**src/rtl/uart_apb_regs.sv**
```systemverilog
// uart_apb_regs: APB3 slave register file in front of uart_core.
// Holds divisor/config, turns DATA accesses into TX push / RX pop strobes,
// and keeps sticky error status (parity, TX overflow, RX underflow).
// Optional feature macro: UART_IRQ_EN (interrupt enables in CFG[6:4], o_irq).
//
// state | meaning
// IDLE  | no transfer in progress
// SETUP | APB setup phase seen, waiting for the access phase
// ACK   | o_pready high, all side effects of the transfer take place
module uart_apb_regs #(
  parameter logic [15:0] DIV_RESET = 16'd325,
  parameter logic [7:0]  CFG_RESET = 8'h03
) (
  input  logic        clk,
  input  logic        rst,
  input  logic        i_psel,
  input  logic        i_penable,
  input  logic        i_pwrite,
  input  logic [3:0]  i_paddr,
  input  logic [31:0] i_pwdata,
  output logic [31:0] o_prdata,
  output logic        o_pready,
  output logic        o_pslverr,
  output logic [15:0] o_divisor,
  output logic [1:0]  o_num_bit_data,
  output logic        o_parity_en,
  output logic        o_parity_type,
  output logic [7:0]  o_cpu_txd,
  output logic        o_tx_wr,
  input  logic        i_tx_full,
  input  logic [7:0]  i_cpu_rxd,
  output logic        o_rx_rd,
  input  logic        i_rx_empty,
  input  logic        i_parity_err,
  output logic        o_irq
);

  typedef enum logic [1:0] {IDLE, SETUP, ACK} state_t;

  state_t      state, state_next;
  logic [3:0]  cfg;
  logic [2:0]  ie;
  logic        par_err, tx_ovf, rx_udf;
  logic        access;
  logic        err, push, pop, div_we, cfg_we, w1c, set_ovf, set_udf;
  logic [31:0] rdata_next;
  logic        unused_pwdata;

  assign unused_pwdata = ^i_pwdata[31:16];
  assign {o_parity_type, o_parity_en, o_num_bit_data} = cfg;
  // Decisions are taken on the SETUP->ACK edge so their effects are visible in ACK.
  assign access = (state == SETUP) && i_psel && i_penable;

  // State register.
  always_ff @(posedge clk or posedge rst) begin
    if (rst) state <= IDLE;
    else     state <= state_next;
  end

  // Next-state logic.
  always_comb begin
    state_next = state;
    case (state)
      IDLE:    if (i_psel && !i_penable) state_next = SETUP;
      SETUP:   state_next = (i_psel && i_penable) ? ACK : IDLE;
      ACK:     state_next = IDLE;
      default: state_next = IDLE;
    endcase
  end

  // Address decode and per-transfer response for the access about to be acknowledged.
  always_comb begin
    err        = 1'b0;
    push       = 1'b0;
    pop        = 1'b0;
    div_we     = 1'b0;
    cfg_we     = 1'b0;
    w1c        = 1'b0;
    set_ovf    = 1'b0;
    set_udf    = 1'b0;
    rdata_next = 32'd0;
    if (access) begin
      if (i_paddr[1:0] != 2'b00) begin
        err = 1'b1;
      end else begin
        case (i_paddr[3:2])
          2'd0: begin
            if (i_pwrite) begin
              if (i_tx_full) begin err = 1'b1; set_ovf = 1'b1; end
              else push = 1'b1;
            end else begin
              if (i_rx_empty) begin err = 1'b1; set_udf = 1'b1; end
              else begin pop = 1'b1; rdata_next = {24'd0, i_cpu_rxd}; end
            end
          end
          2'd1: begin
            if (i_pwrite) begin
              if (i_pwdata[15:0] == 16'd0) err = 1'b1;
              else div_we = 1'b1;
            end else rdata_next = {16'd0, o_divisor};
          end
          2'd2: begin
            if (i_pwrite) cfg_we = 1'b1;
            else rdata_next = {25'd0, ie, cfg};
          end
          default: begin
            if (i_pwrite) w1c = 1'b1;
            else rdata_next = {27'd0, rx_udf, tx_ovf, par_err, i_rx_empty, i_tx_full};
          end
        endcase
      end
    end
  end

  // Bus response, FIFO strobes, config and sticky status registers.
  always_ff @(posedge clk or posedge rst) begin
    if (rst) begin
      o_pready  <= 1'b0;
      o_pslverr <= 1'b0;
      o_prdata  <= 32'd0;
      o_tx_wr   <= 1'b0;
      o_rx_rd   <= 1'b0;
      o_cpu_txd <= 8'd0;
      o_divisor <= DIV_RESET;
      cfg       <= CFG_RESET[3:0];
      par_err   <= 1'b0;
      tx_ovf    <= 1'b0;
      rx_udf    <= 1'b0;
    end else begin
      o_pready  <= access;
      o_pslverr <= err;
      o_prdata  <= rdata_next;
      o_tx_wr   <= push;
      o_rx_rd   <= pop;
      if (push)   o_cpu_txd <= i_pwdata[7:0];
      if (div_we) o_divisor <= i_pwdata[15:0];
      if (cfg_we) cfg       <= i_pwdata[3:0];
      // A new parity error in the same cycle as its W1C wins.
      par_err <= i_parity_err | (par_err & ~(w1c & i_pwdata[2]));
      tx_ovf  <= set_ovf      | (tx_ovf  & ~(w1c & i_pwdata[3]));
      rx_udf  <= set_udf      | (rx_udf  & ~(w1c & i_pwdata[4]));
    end
  end

`ifdef UART_IRQ_EN
  // Interrupt enables and registered interrupt output.
  always_ff @(posedge clk or posedge rst) begin
    if (rst) begin
      ie    <= 3'd0;
      o_irq <= 1'b0;
    end else begin
      if (cfg_we) ie <= i_pwdata[6:4];
      o_irq <= (ie[0] & ~i_rx_empty) | (ie[1] & ~i_tx_full) |
               (ie[2] & (par_err | tx_ovf | rx_udf));
    end
  end
`else
  assign ie    = 3'd0;
  assign o_irq = 1'b0;
`endif

endmodule

```
**config.mk**
```make
export PLATFORM = ihp-sg13g2
export DESIGN_NAME = uart_apb_regs
export DESIGN_NICKNAME = d
export VERILOG_FILES = /design/src/rtl/uart_apb_regs.sv
export SDC_FILE = /design/constraint.sdc
export NUM_CORES = 1
export LEC_CHECK = 0
export BUFFER_PORTS_ARGS = -buffer_cell sg13g2_buf_4
export CAP_MARGIN = 20
export CORE_MARGIN = 20
export CORE_UTILIZATION = 48
export CTS_CLUSTER_DIAMETER = 80
export CTS_CLUSTER_SIZE = 4
export DETAILED_ROUTE_END_ITERATION = 6
export GPL_TIMING_DRIVEN = 0
export PLACE_DENSITY = 0.89
export SLEW_MARGIN = 20
export SYNTH_ARGS = -nofsm -noshare
export SYNTH_HDL_FRONTEND = slang
export SYNTH_SLANG_ARGS = --single-unit
```
**constraint.sdc**
```tcl
create_clock -name clk -period 1.85 [get_ports clk]
set_input_delay 0.2775 -clock clk [delete_from_list [all_inputs] [get_ports clk]]
set_output_delay 0.2775 -clock clk [all_outputs]
set_load 0.01 [all_outputs]
```
-- Yosys cells after proc, flatten, opt, wreduce, memory -nomap -nowiden
Cells that the tools add are included.
W data, S select, Z words.
- mux-type cells: 49
- equality and inequality tests: 4
- reductions and logical operators: 10
- bitwise operators: 12
- operator list (operator ; count):
    $pmux W32 S3 ; 1
    $mux W32 ; 2
    $mux W1 ; 37
    $logic_not A16 Y1 ; 1
    $mux W16 ; 1
    $mux W8 ; 2
    $and A1 B1 Y1 ; 6
    $mux W5 ; 1
    $eq A2 B1 Y1 const B ; 2
    $logic_and A1 B1 Y1 ; 4
    $logic_not A2 Y1 ; 2
    $mux W2 ; 2
    $mux W4 ; 1
    $pmux W2 S2 ; 1
    $not A1 Y1 ; 3
    $or A1 B1 Y1 ; 3
    $reduce_or A3 Y1 ; 1
    $eq A2 B2 Y1 const B ; 1
    $ne A2 B2 Y1 const B ; 1
    $pmux W1 S2 ; 1
    $reduce_bool A2 Y1 ; 1
    $logic_not A1 Y1 ; 1
- word-level logic and storage cells: 87
- output and inout bits: 65
- input bits: 52
- register bits: 69

-- Longest topological paths before layout
Gate-level depths: netlist of run 1.
- depth after elaboration: 9
- gate-level depth with buffers: 6
- depth with buffers taken out: 4

-- Worst setup path before layout of run 1
OpenSTA, ideal clock, no wires.
- path kind: in2reg
- start point: input i_psel
- end point: register o_divisor[7]
- data arrival time: 1.082 ns
- setup time: 0.122 ns
- buffers on the path: 1
- cell stages on the path: 5
- setup slack: 0.646 ns
- data required time: 1.728 ns
- path through: nand2b_2 > nor4_2 > and3_1 > buf_8 > mux2_1
- word-level cells in the longest chain between the ends: 3
- RTL lines (what ; RTL line ; source):
    start: declaration ; 16 ; input logic i_psel,
    $logic_and A1 B1 Y1 (2 in a row) ; 52 ; assign access = (state == SETUP) && i_psel && i_penable;
    $mux W1 ; 82 ; if (access) begin
    end signal: assignment ; 136 ; if (div_we) o_divisor <= i_pwdata[15:0];
    end: declaration ; 24 ; output logic [15:0] o_divisor,
Every way passes these cells.
A chain may end at the register's enable or synchronous reset.

-- Worst setup path after layout of run 1
- start point: register state[1]
- end point: register o_cpu_txd[6]
- word-level cells in the longest chain between the ends: 4
- RTL lines (what ; RTL line ; source):
    start: declaration ; 40 ; state_t state, state_next;
    start signal: assignment ; 57 ; else state <= state_next;
    $eq A2 B1 Y1 ; 52 ;
    $logic_and A1 B1 Y1 (2 in a row) ; 52 ;
    $mux W1 ; 82 ;
    end signal: assignment ; 135 ; if (push) o_cpu_txd <= i_pwdata[7:0];
    end: declaration ; 28 ; output logic [7:0] o_cpu_txd,
Every way passes these cells.

==> results.cfg, run 1 <==
[synthesis]
yosysTopAreaCell = dfrbpq_1
postSynthAreaPerCell_um2 = 20.8
netlist_area_um2 = 4210
synth_area_leaders = dfrbpq_1 (62%), mux2_1 (12%), buf_1 (3.8%)
synth_cells = 202
synth_top_area_share_pct = 61.7
synth.ff_latch_count = 53
synth_cell_types = 27
yosysSeqAreaShare_pct = 61.7
yosysWarningCount = 1

[cells_and_area]
n_fill_cell = 408
fin_nets = 377
diodes = 0
drive_gt1_share_pct = 30.4
fin_cells = 326
stdcell_area_um2 = 5760
areaGrowthSynthToFinish_pct = 37.0

[global_routing]
grt_start_max_net_pins = 9
grt_pass1_vias = 1841
track_usage_pct = 7.51
grt_overflow_total = 0
antenna_found_initial = 0
grt_pass1_wl_um = 13800

[floorplan]
fp-row-count = 24
die_w_um = 134
fp.dieH_um = 134
initial_utilization_pct = 49.8
core_um2 = 8450
io_pins = 117
taps = 0
die_area_um2 = 17900

[routing]
wl_metal2_um = 5380
metal4WireLength_um = 102
route.metal3.wl_um = 3880
vias_per_cell = 5.37
num_vias = 1749
post_drt_wl_per_cell_um = 28.7
top_layer_used = Metal4
wirelength_um = 9360
detail-route-antenna-nets = 0
firstDrtPassIters = 4
drt_iter0_drc = 85
drc = 0

[critical_path]
path_buf_inv = 3
required_ps = 1970
slowest_delay_ps = 200
cp_max_fo = 8
endpoint_kind = flip-flop
start_kind = flip-flop
crit_path_cell_trace = nand2b_2 -> nor4_2 -> buf_1 -> nand3b_1 -> buf_4 -> buf_1 -> mux2_1
crit_top_cell = buf_1
critPathKind = reg2reg
critical_path_arrival_ps = 1530
cpMaxStageDelayCell = nor4_2
crit_family = buffers and inverters

[sta]
maxSlewViolCount = 0
skew_ps = 6.59
drv_fanout = 0
timing.final.crit_share_pct = 76.1
setup_viol = 0
rsz0062_at_grt = false
fmax_mhz = 710
hold_viol = 0
min_period_ps = 1410
slew_headroom_pct = 90.0
tns_ps = 0
worstMarginPinSlew_ps = 251

[place]
port-buffer-count = 82
dp_cells = 314
gp_congestion = 0.542
dpl.hpwl_um = 7590
place_area_um2 = 5610

[outcome]
status = complete, no violations

[pwr]
power.leakage_nw = 209
peakVddDrop_mv = 3.75
pwr_density_cell_nw_per_um2 = 376

[clock_network]
hold_buffers = 0
postCtsSetupBuffers = 0
cts_root_buf = buf_4
cts_tree = built
cts_sinks = 53
htreeDepth = 3
clkSlewWorstSetupHoldPaths_ps = 50
clock_latency_ps = 240
cts_made_buffers = 9
cts_resized = 0
cts_max_path_buffers = 2

[worst_hold_path]
hold_class = in2reg

[job]
cap_violations = 0
cell families (layout without fill, tap and decap cells):
group,count (synthesis),count (layout),share of synthesized area (%)
buffers and inverters,41,149,7.12
other,1,17,0.173
AND/OR/NAND/NOR,53,53,12.4
flip-flops,53,53,61.7
AO/OA/AOI/OAI,26,26,6.47
multiplexers,28,28,12.1
Yosys cell counts:
library cell	count
a21o_1	8
a21oi_1	5
a22oi_1	4
and2_1	14
and3_1	1
buf_1	22
buf_4	2
buf_8	1
dfrbpq_1	53
inv_1	16
mux2_1	28
nand2_1	9
nand2_2	1
nand2b_2	1
nand3_1	2
nand3b_1	1
nand4_1	3
nor2_1	4
nor2b_1	5
nor3_1	2
nor4_1	4
nor4_2	2
o21ai_1	9
or2_1	1
or3_1	2
or3_2	1
tielo	1
area by class of cell:
cell class,instances,area [µm²],area share (%)
Timing Repair Buffer,96,1290,22.4
Sequential cell,53,2600,45.1
Clock buffer,9,131,2.27
Clock inverter,3,16.3,0.283
Buffer,25,212,3.69
Tie cell,17,123,2.14
Multi-Input combinational cell,107,1300,22.6
Inverter,16,87.1,1.51
worst paths after layout:
check / slack (ps) / end / startpoint / depth (start not counted)
setup / recovery: 440 / o_cpu_txd[6]$_DFFE_PP0P_ / state[1]$_DFFE_PP0P_ / 7
hold / removal: 180 / state[0]$_DFFE_PP0P_ / i_penable / 2
setup reg to reg: 440 / o_cpu_txd[6]$_DFFE_PP0P_ / state[1]$_DFFE_PP0P_ / 7
hold reg to reg: 280 / state[0]$_DFFE_PP0P_ / state[0]$_DFFE_PP0P_ / 1
max in group asynchronous: 920 / o_prdata[10]$_DFF_PP0_ / rst / 5
min in group asynchronous: 490 / o_divisor[5]$_DFFE_PP0P_ / rst / 3
per-stage QoR:
step	total power, mW	util, %	hold slack [ps]	worst slack, ps
finish	2.16	68.2	184	442
global route	2.23	68.2	155	341
CTS	2.17	68.2	173	441
detailed placement	1.76	66.5	269	309
global placement	1.75	65.2	257	97.5
floorplan	1.67	-	246	437
registers in the layout, indices dropped and copies added (netlist names):
signal / count
o_pready: 1
o_prdata: 16
o_rx_rd: 1
state: 2
par_err: 1
rx_udf: 1
o_divisor: 16
tx_ovf: 1
cfg: 4
o_pslverr: 1
o_tx_wr: 1
o_cpu_txd: 8
layout by cell type, fill, tap and decap left out:
cell	n
nand4_1	3
a21o_1	8
nand3_1	2
nor2_1	4
or3_1	2
tielo	17
mux2_1	28
buf_1	36
nor2b_1	5
buf_4	93
nor4_2	2
nand2b_2	1
or2_1	1
a22oi_1	4
and2_1	14
nand2_2	1
and3_1	1
or3_2	1
inv_1	19
nor4_1	4
buf_8	1
o21ai_1	9
dfrbpq_1	53
nor3_1	2
nand3b_1	1
nand2_1	9
a21oi_1	5
power by group:
group          internal (mW)  switching [mW]
Clock                  0.184           0.239
Combinational         0.0854          0.0760
Sequential              1.57          0.0107
Total                   1.84           0.326
per-layer routing:
| layer | up-vias | global-route usage [%] |
|---|---|---|
| Metal1 | 940 | - |
| Metal2 | 783 | 20.7 |
| Metal3 | 26 | 10.6 |
| Metal4 | 0 | 0.0268 |
| Metal5 | - | 0 |
(Power assumes the default switching activity.)
==> run 2, diff against run 1 <==
--- a/config.mk
+++ b/config.mk
@@ -5,15 +5,16 @@
 export SDC_FILE = /design/constraint.sdc
 export NUM_CORES = 1
 export LEC_CHECK = 0
+export ABC_AREA = 1
 export BUFFER_PORTS_ARGS = -buffer_cell sg13g2_buf_4
 export CAP_MARGIN = 20
 export CORE_MARGIN = 20
-export CORE_UTILIZATION = 48
+export CORE_UTILIZATION = 44
 export CTS_CLUSTER_DIAMETER = 80
 export CTS_CLUSTER_SIZE = 4
 export DETAILED_ROUTE_END_ITERATION = 6
 export GPL_TIMING_DRIVEN = 0
-export PLACE_DENSITY = 0.89
+export PLACE_DENSITY = 0.85
 export SLEW_MARGIN = 20
 export SYNTH_ARGS = -nofsm -noshare
 export SYNTH_HDL_FRONTEND = slang
==> constraint.sdc (replaced) <==
create_clock -name clk -period 1.2 [get_ports clk]
set_input_delay 0.18 -clock clk [delete_from_list [all_inputs] [get_ports clk]]
set_output_delay 0.18 -clock clk [all_outputs]
set_load 0.01 [all_outputs]
==> run 2 against run 1 <==
First-iteration DRC count rose by 65%. Clock power rose by 54%. Die area rose by 11%. Register-to-register slack got worse by 390 ps. Core utilization fell by 3.8 points. Worst setup slack got worse by 390 ps. Sequential power rose by 54%. Non-clock buffer count rose by 6. Clock skew barely moved. Critical path depth rose by 3. Wire length rose by 7.9%. Total power rose by 55%. Critical endpoint is now o_divisor[5]$_DFFE_PP0P_.
==> results.cfg, run 2 <==
[outcome]
status = complete, no violations

[synthesis]
yosysTopAreaCell = dfrbpq_1
synth_ff_type = dfrbpq_1
netlist_top_cells_count = nand2_1 (56), dfrbpq_1 (53), inv_1 (33)
synth.ff_latch_count = 53
synth_top_area_share_pct = 58.2
netlist_area_um2 = 4460
yosys.cell_count.top_type = nand2_1
yosysSeqAreaShare_pct = 58.2
synth_area_leaders = dfrbpq_1 (58%), nand2_1 (9.1%), nand2_2 (6.3%)
yosysWarningCount = 1
synth_cell_types = 20
synth_cells = 278
postSynthAreaPerCell_um2 = 16.0

[global_routing]
grt_pass1_vias = 2199
grt_pass1_wl_um = 15000
grt_start_max_net_pins = 9
grt_overflow_total = 0
track_usage_pct = 7.04
antenna_found_initial = 0

[routing]
post_drt_wl_per_cell_um = 24.6
wirelength_um = 10100
firstDrtPassIters = 4
detail-route-antenna-nets = 0
num_vias = 2108
drc = 0
vias_per_cell = 5.14
drt_iter0_drc = 140

[sta]
hold_viol = 0
drv_fanout = 0
fmax_mhz = 870
maxSlewViolCount = 0
tns_ps = 0
skew_ps = 6.97
timing.final.crit_share_pct = 95.7
worstMarginPinSlew_ps = 233
min_period_ps = 1150
setup_viol = 0
slew_headroom_pct = 90.7
rsz0062_at_grt = true

[place]
dp_cells = 391
port-buffer-count = 83
dpl.hpwl_um = 8330
gp_congestion = 0.549

[critical_path]
endpoint_kind = flip-flop
worstReg2RegEnd = o_divisor[5]$_DFFE_PP0P_
critical_path_arrival_ps = 1260
cp_max_fo = 8
rr_worst_depth = 10
start_kind = flip-flop
required_ps = 1310
rrSetupSlack_ps = 50
rr_startpoint = state[1]$_DFFE_PP0P_
critPathKind = reg2reg

[floorplan]
die_w_um = 141
die_area_um2 = 19800
core_um2 = 9480
io_pins = 117
fp-row-count = 25
taps = 0
initial_utilization_pct = 47.0
fp.dieH_um = 141

[clock_network]
clock_latency_ps = 230
hold_buffers = 0
cts_sinks = 53
clkSlewWorstSetupHoldPaths_ps = 50
cts_tree = built
htreeDepth = 3
cts_max_path_buffers = 2
cts_made_buffers = 9
cts_root_buf = buf_4

[cells_and_area]
layout_common_cells = buf_4 (96), nand2_1 (55), dfrbpq_1 (53)
drive_gt1_share_pct = 33.4
fin_cells = 410
layout_commonest_cell = buf_4
top_regs = o_divisor: 16 flops, o_prdata: 16 flops, o_cpu_txd: 8 flops
fin_nets = 461
diodes = 0
areaGrowthSynthToFinish_pct = 36.9

[job]
cap_violations = 0

[worst_hold_path]
hold_class = in2reg
min_from = i_penable
hold_depth = 2
holdPathEnd = state[0]$_DFFE_PP0P_

[pwr]
pwr_density_cell_nw_per_um2 = 548
power.leakage_nw = 252
peakVddDrop_mv = 5.80
[run 2: cell types whose count changed after synthesis, moves of 8 or more]
| cell | previous run | this run |
|---|---|---|
| inv_1 | 16 | 33 |
| o21ai_1 | 9 | 18 |
| mux2_1 | 28 | 0 |
| nand2_1 | 9 | 56 |
| nand2_2 | 1 | 26 |
| a21o_1 | 8 | 0 |
| nor2_1 | 4 | 18 |
| and2_1 | 14 | 0 |
| nand3_1 | 2 | 23 |
[run 2: how the worst max path moves through the flow]
stage | startpoint | end | slack [ps] | cells past startpoint
2_1_floorplan | state[1]$_DFFE_PP0P_ | o_divisor[4]$_DFFE_PP0P_ | 230 | 10
3_3_place_gp | i_penable | o_divisor[0]$_DFFE_PP1P_ | 30 | 10
3_5_place_dp | i_penable | o_divisor[15]$_DFFE_PP0P_ | -220 | 11
4_1_cts | state[1]$_DFFE_PP0P_ | o_divisor[15]$_DFFE_PP0P_ | 20 | 11
5_1_grt | state[1]$_DFFE_PP0P_ | o_divisor[5]$_DFFE_PP0P_ | -20 | 10
6_report | state[1]$_DFFE_PP0P_ | o_divisor[5]$_DFFE_PP0P_ | 50 | 10
[run 2: power breakdown]
group / total [mW] / switching [mW] / internal, mW
logic: 0.256 / 0.125 / 0.132
registers: 2.44 / 0.0190 / 2.42
clock network: 0.651 / 0.366 / 0.284
total: 3.35 / 0.510 / 2.84
[run 2: through the flow]
stage	cell area [µm²]	hold slack, ps	power, mW	utilization [%]	setup slack [ps]
detailed placement	5880	265	2.73	62.0	-215
global route	6100	77.1	3.44	64.4	-18.6
global placement	5780	258	2.71	61.0	25.5
CTS	6060	82.0	3.36	63.9	22.2
floorplan	4580	238	2.57	-	228
finish	6100	89.5	3.35	64.4	51.1
[run 2: worst max-delay path: stages (launching register included)]
cell,delay [ps]
dfrbpq_1,190
inv_4,30
nand2_2,60
nor2_2,110
nand2_2,100
nor2b_2,80
buf_8,100
buf_2,80
buf_4,110
nand3_1,120
nand2_2,50
[run 2: repair_timing]
item	in CTS	in global routing
gates resized for setup	3	4
setup endpoints to repair	20	20
setup buffers	3	4
gates cloned	0	0
pin swaps	0	2
[run 2: cell type report]
type	count	area (µm²)
fill	488	3380
sequential	53	2600
multi-input combinational	166	1440
timing repair buffer	104	1380
buffer	23	216
inverter	35	203
clock buffer	9	131
tie	17	123
clock inverter	3	16.3
[run 2: kinds of logic (layout without fill, tap and decap cells)]
kind of cell    count (synthesis)  in the layout  share of synthesized area, %
buf+inv                        58            174                          9.36
compound gates                 24             24                          4.96
other cells                     1             17                         0.163
simple gates                  142            142                          27.3
flops                          53             53                          58.2
[run 2: layer usage]
| metal | track usage [%] | routed length (µm) | vias up |
|---|---|---|---|
| Metal1 | - | - | 1130 |
| Metal2 | 18.3 | 5450 | 934 |
| Metal5 | 0 | 0 | - |
| Metal4 | 0 | 198 | 0 |
| Metal3 | 10.8 | 4450 | 44 |
==> run 3, diff against run 2 <==
--- a/config.mk
+++ b/config.mk
@@ -8,7 +8,7 @@
 export ABC_AREA = 1
 export BUFFER_PORTS_ARGS = -buffer_cell sg13g2_buf_4
 export CAP_MARGIN = 20
-export CORE_MARGIN = 20
+export CORE_MARGIN = 22
 export CORE_UTILIZATION = 44
 export CTS_CLUSTER_DIAMETER = 80
 export CTS_CLUSTER_SIZE = 4
==> run 3 against run 2 <==
Sequential power is essentially flat. Worst setup slack improved by 25 ps. Combinational power barely moved. Register-to-register slack improved by 20 ps. Critical path type unchanged.
==> results.cfg, run 3 (same netlist as run 2, synthesis figures left out) <==
[outcome]
status = complete, no violations

[critical_path]
endpoint = o_divisor[15]$_DFFE_PP0P_
start_kind = flip-flop
rr_worst_depth = 10
endpoint_kind = flip-flop
crit_path_cell_trace = inv_4 -> nand2_2 -> nor2_2 -> nand2_2 -> nor2b_2 -> buf_8 -> buf_2 -> buf_4 -> nand3_1 -> nand2_2
cp_max_fo = 8
cp-startpoint = state[1]$_DFFE_PP0P_
slowest_delay_ps = 190
rrSetupSlack_ps = 80
critical_path_arrival_ps = 1240
crit_top_cell = nand2_2
rr_startpoint = state[1]$_DFFE_PP0P_
worstReg2RegEnd = o_divisor[15]$_DFFE_PP0P_
cpMaxStageDelayCell = dfrbpq_1
required_ps = 1320
critPathKind = reg2reg

[sta]
timing.final.crit_share_pct = 93.7
worstMarginPinSlew_ps = 238
skew_ps = 3.11
drv_fanout = 0
setup_viol = 0
maxSlewViolCount = 0
min_period_ps = 1120
hold_viol = 0
tns_ps = 0
fmax_mhz = 890
slew_headroom_pct = 90.5

[place]
dp_cells = 391
gp_congestion = 0.563
dpl.hpwl_um = 8510
port-buffer-count = 83
place_area_um2 = 5880

[routing]
wirelength_um = 10300
drc = 0
detail-route-antenna-nets = 0
num_vias = 2117
post_drt_wl_per_cell_um = 25.1
drt_iter0_drc = 145
firstDrtPassIters = 4
vias_per_cell = 5.16

[floorplan]
io_pins = 117
taps = 0
fp.dieH_um = 145
die_w_um = 145
core_um2 = 9860
die_area_um2 = 20900
fp-row-count = 26
initial_utilization_pct = 45.2

[global_routing]
antenna_found_initial = 0
grt_overflow_total = 0
grt_start_max_net_pins = 9
track_usage_pct = 6.82
grt_pass1_wl_um = 15600
grt_pass1_vias = 2172

[clock_network]
htreeDepth = 3
cts_sinks = 53
cts_root_buf = buf_4
cts_max_path_buffers = 2
cts_made_buffers = 9
clock_latency_ps = 240
hold_buffers = 0
clkSlewWorstSetupHoldPaths_ps = 50
cts_tree = built

[cells_and_area]
areaGrowthSynthToFinish_pct = 36.8
post-route-util_pct = 61.9
drive_gt1_share_pct = 33.2
fin_nets = 461
stdcell_area_um2 = 6100
layout_commonest_cell = buf_4
fin_cells = 410
layout_common_cells = buf_4 (96), nand2_1 (56), dfrbpq_1 (53)
diodes = 0
top_regs = o_divisor: 16 flops, o_prdata: 16 flops, o_cpu_txd: 8 flops

[worst_hold_path]
hold_class = in2reg

[pwr]
power.leakage_nw = 273
finalPower_mw = 3.35
pwr_density_cell_nw_per_um2 = 550
peakVddDrop_mv = 6.79

[job]
cap_violations = 0
==> run 3: changes by cell type in the layout (fill, tap and decap cells not counted) <==
cell / delta
nand2_1: +1
nand2_2: -1
==> run 3: how the worst min path moves through the flow <==
stage               slack (ps)                   end  cells past startpoint                  from
CTS                         70  state[0]$_DFFE_PP0P_                      2             i_penable
floorplan                  240  state[0]$_DFFE_PP0P_                      1             i_penable
detailed placement         270  state[0]$_DFFE_PP0P_                      1  state[0]$_DFFE_PP0P_
finish                      80  state[0]$_DFFE_PP0P_                      2             i_penable
global route                60  state[0]$_DFFE_PP0P_                      2             i_penable
global placement           260  state[0]$_DFFE_PP0P_                      1  state[0]$_DFFE_PP0P_
==> run 3: metrics by stage <==
step | setup slack, ps | hold WS, ps
finish | 75.8 | 80.4
floorplan | 228 | 238
global placement | 26.3 | 257
CTS | 24.0 | 73.5
detailed placement | -205 | 271
global route | -0.132 | 58.0
==> run 3: layout make-up <==
type	instances	area, µm²
inverter	35	203
sequential	53	2600
timing repair buffer	104	1380
buffer	23	216
clock buffer	9	131
fill	533	3760
multi-input combinational	166	1440
tie	17	123
clock inverter	3	16.3
==> run 3: power by group <==
| part | switching, mW | total [mW] | internal (mW) |
|---|---|---|---|
| Clock | 0.371 | 0.655 | 0.284 |
| Combinational | 0.125 | 0.257 | 0.132 |
| Sequential | 0.0193 | 2.44 | 2.42 |
| Total | 0.515 | 3.35 | 2.84 |
==> run 3: metal layers <==
layer	routed length, µm	GRT usage [%]	part of all wire (%)	up-vias
Metal2	5610	18.4	55	915
Metal3	4410	9.90	43	66
Metal4	260	0	2.5	0
Metal5	0	0	0	-
Metal1	-	-	-	1136
==> run 3: what timing repair did <==
item	4_1_cts	5_1_grt
resized for setup	2	4
setup buffers	4	3
pin swaps	1	1
setup endpoints to repair	22	26
==> run 3: worst max-delay path, delay by kind of cell, from the launching register on <==
family / cells / cell delay (ps)
buffers and inverters: 4 / 320
flip-flops: 1 / 190
AND/OR/NAND/NOR: 6 / 500
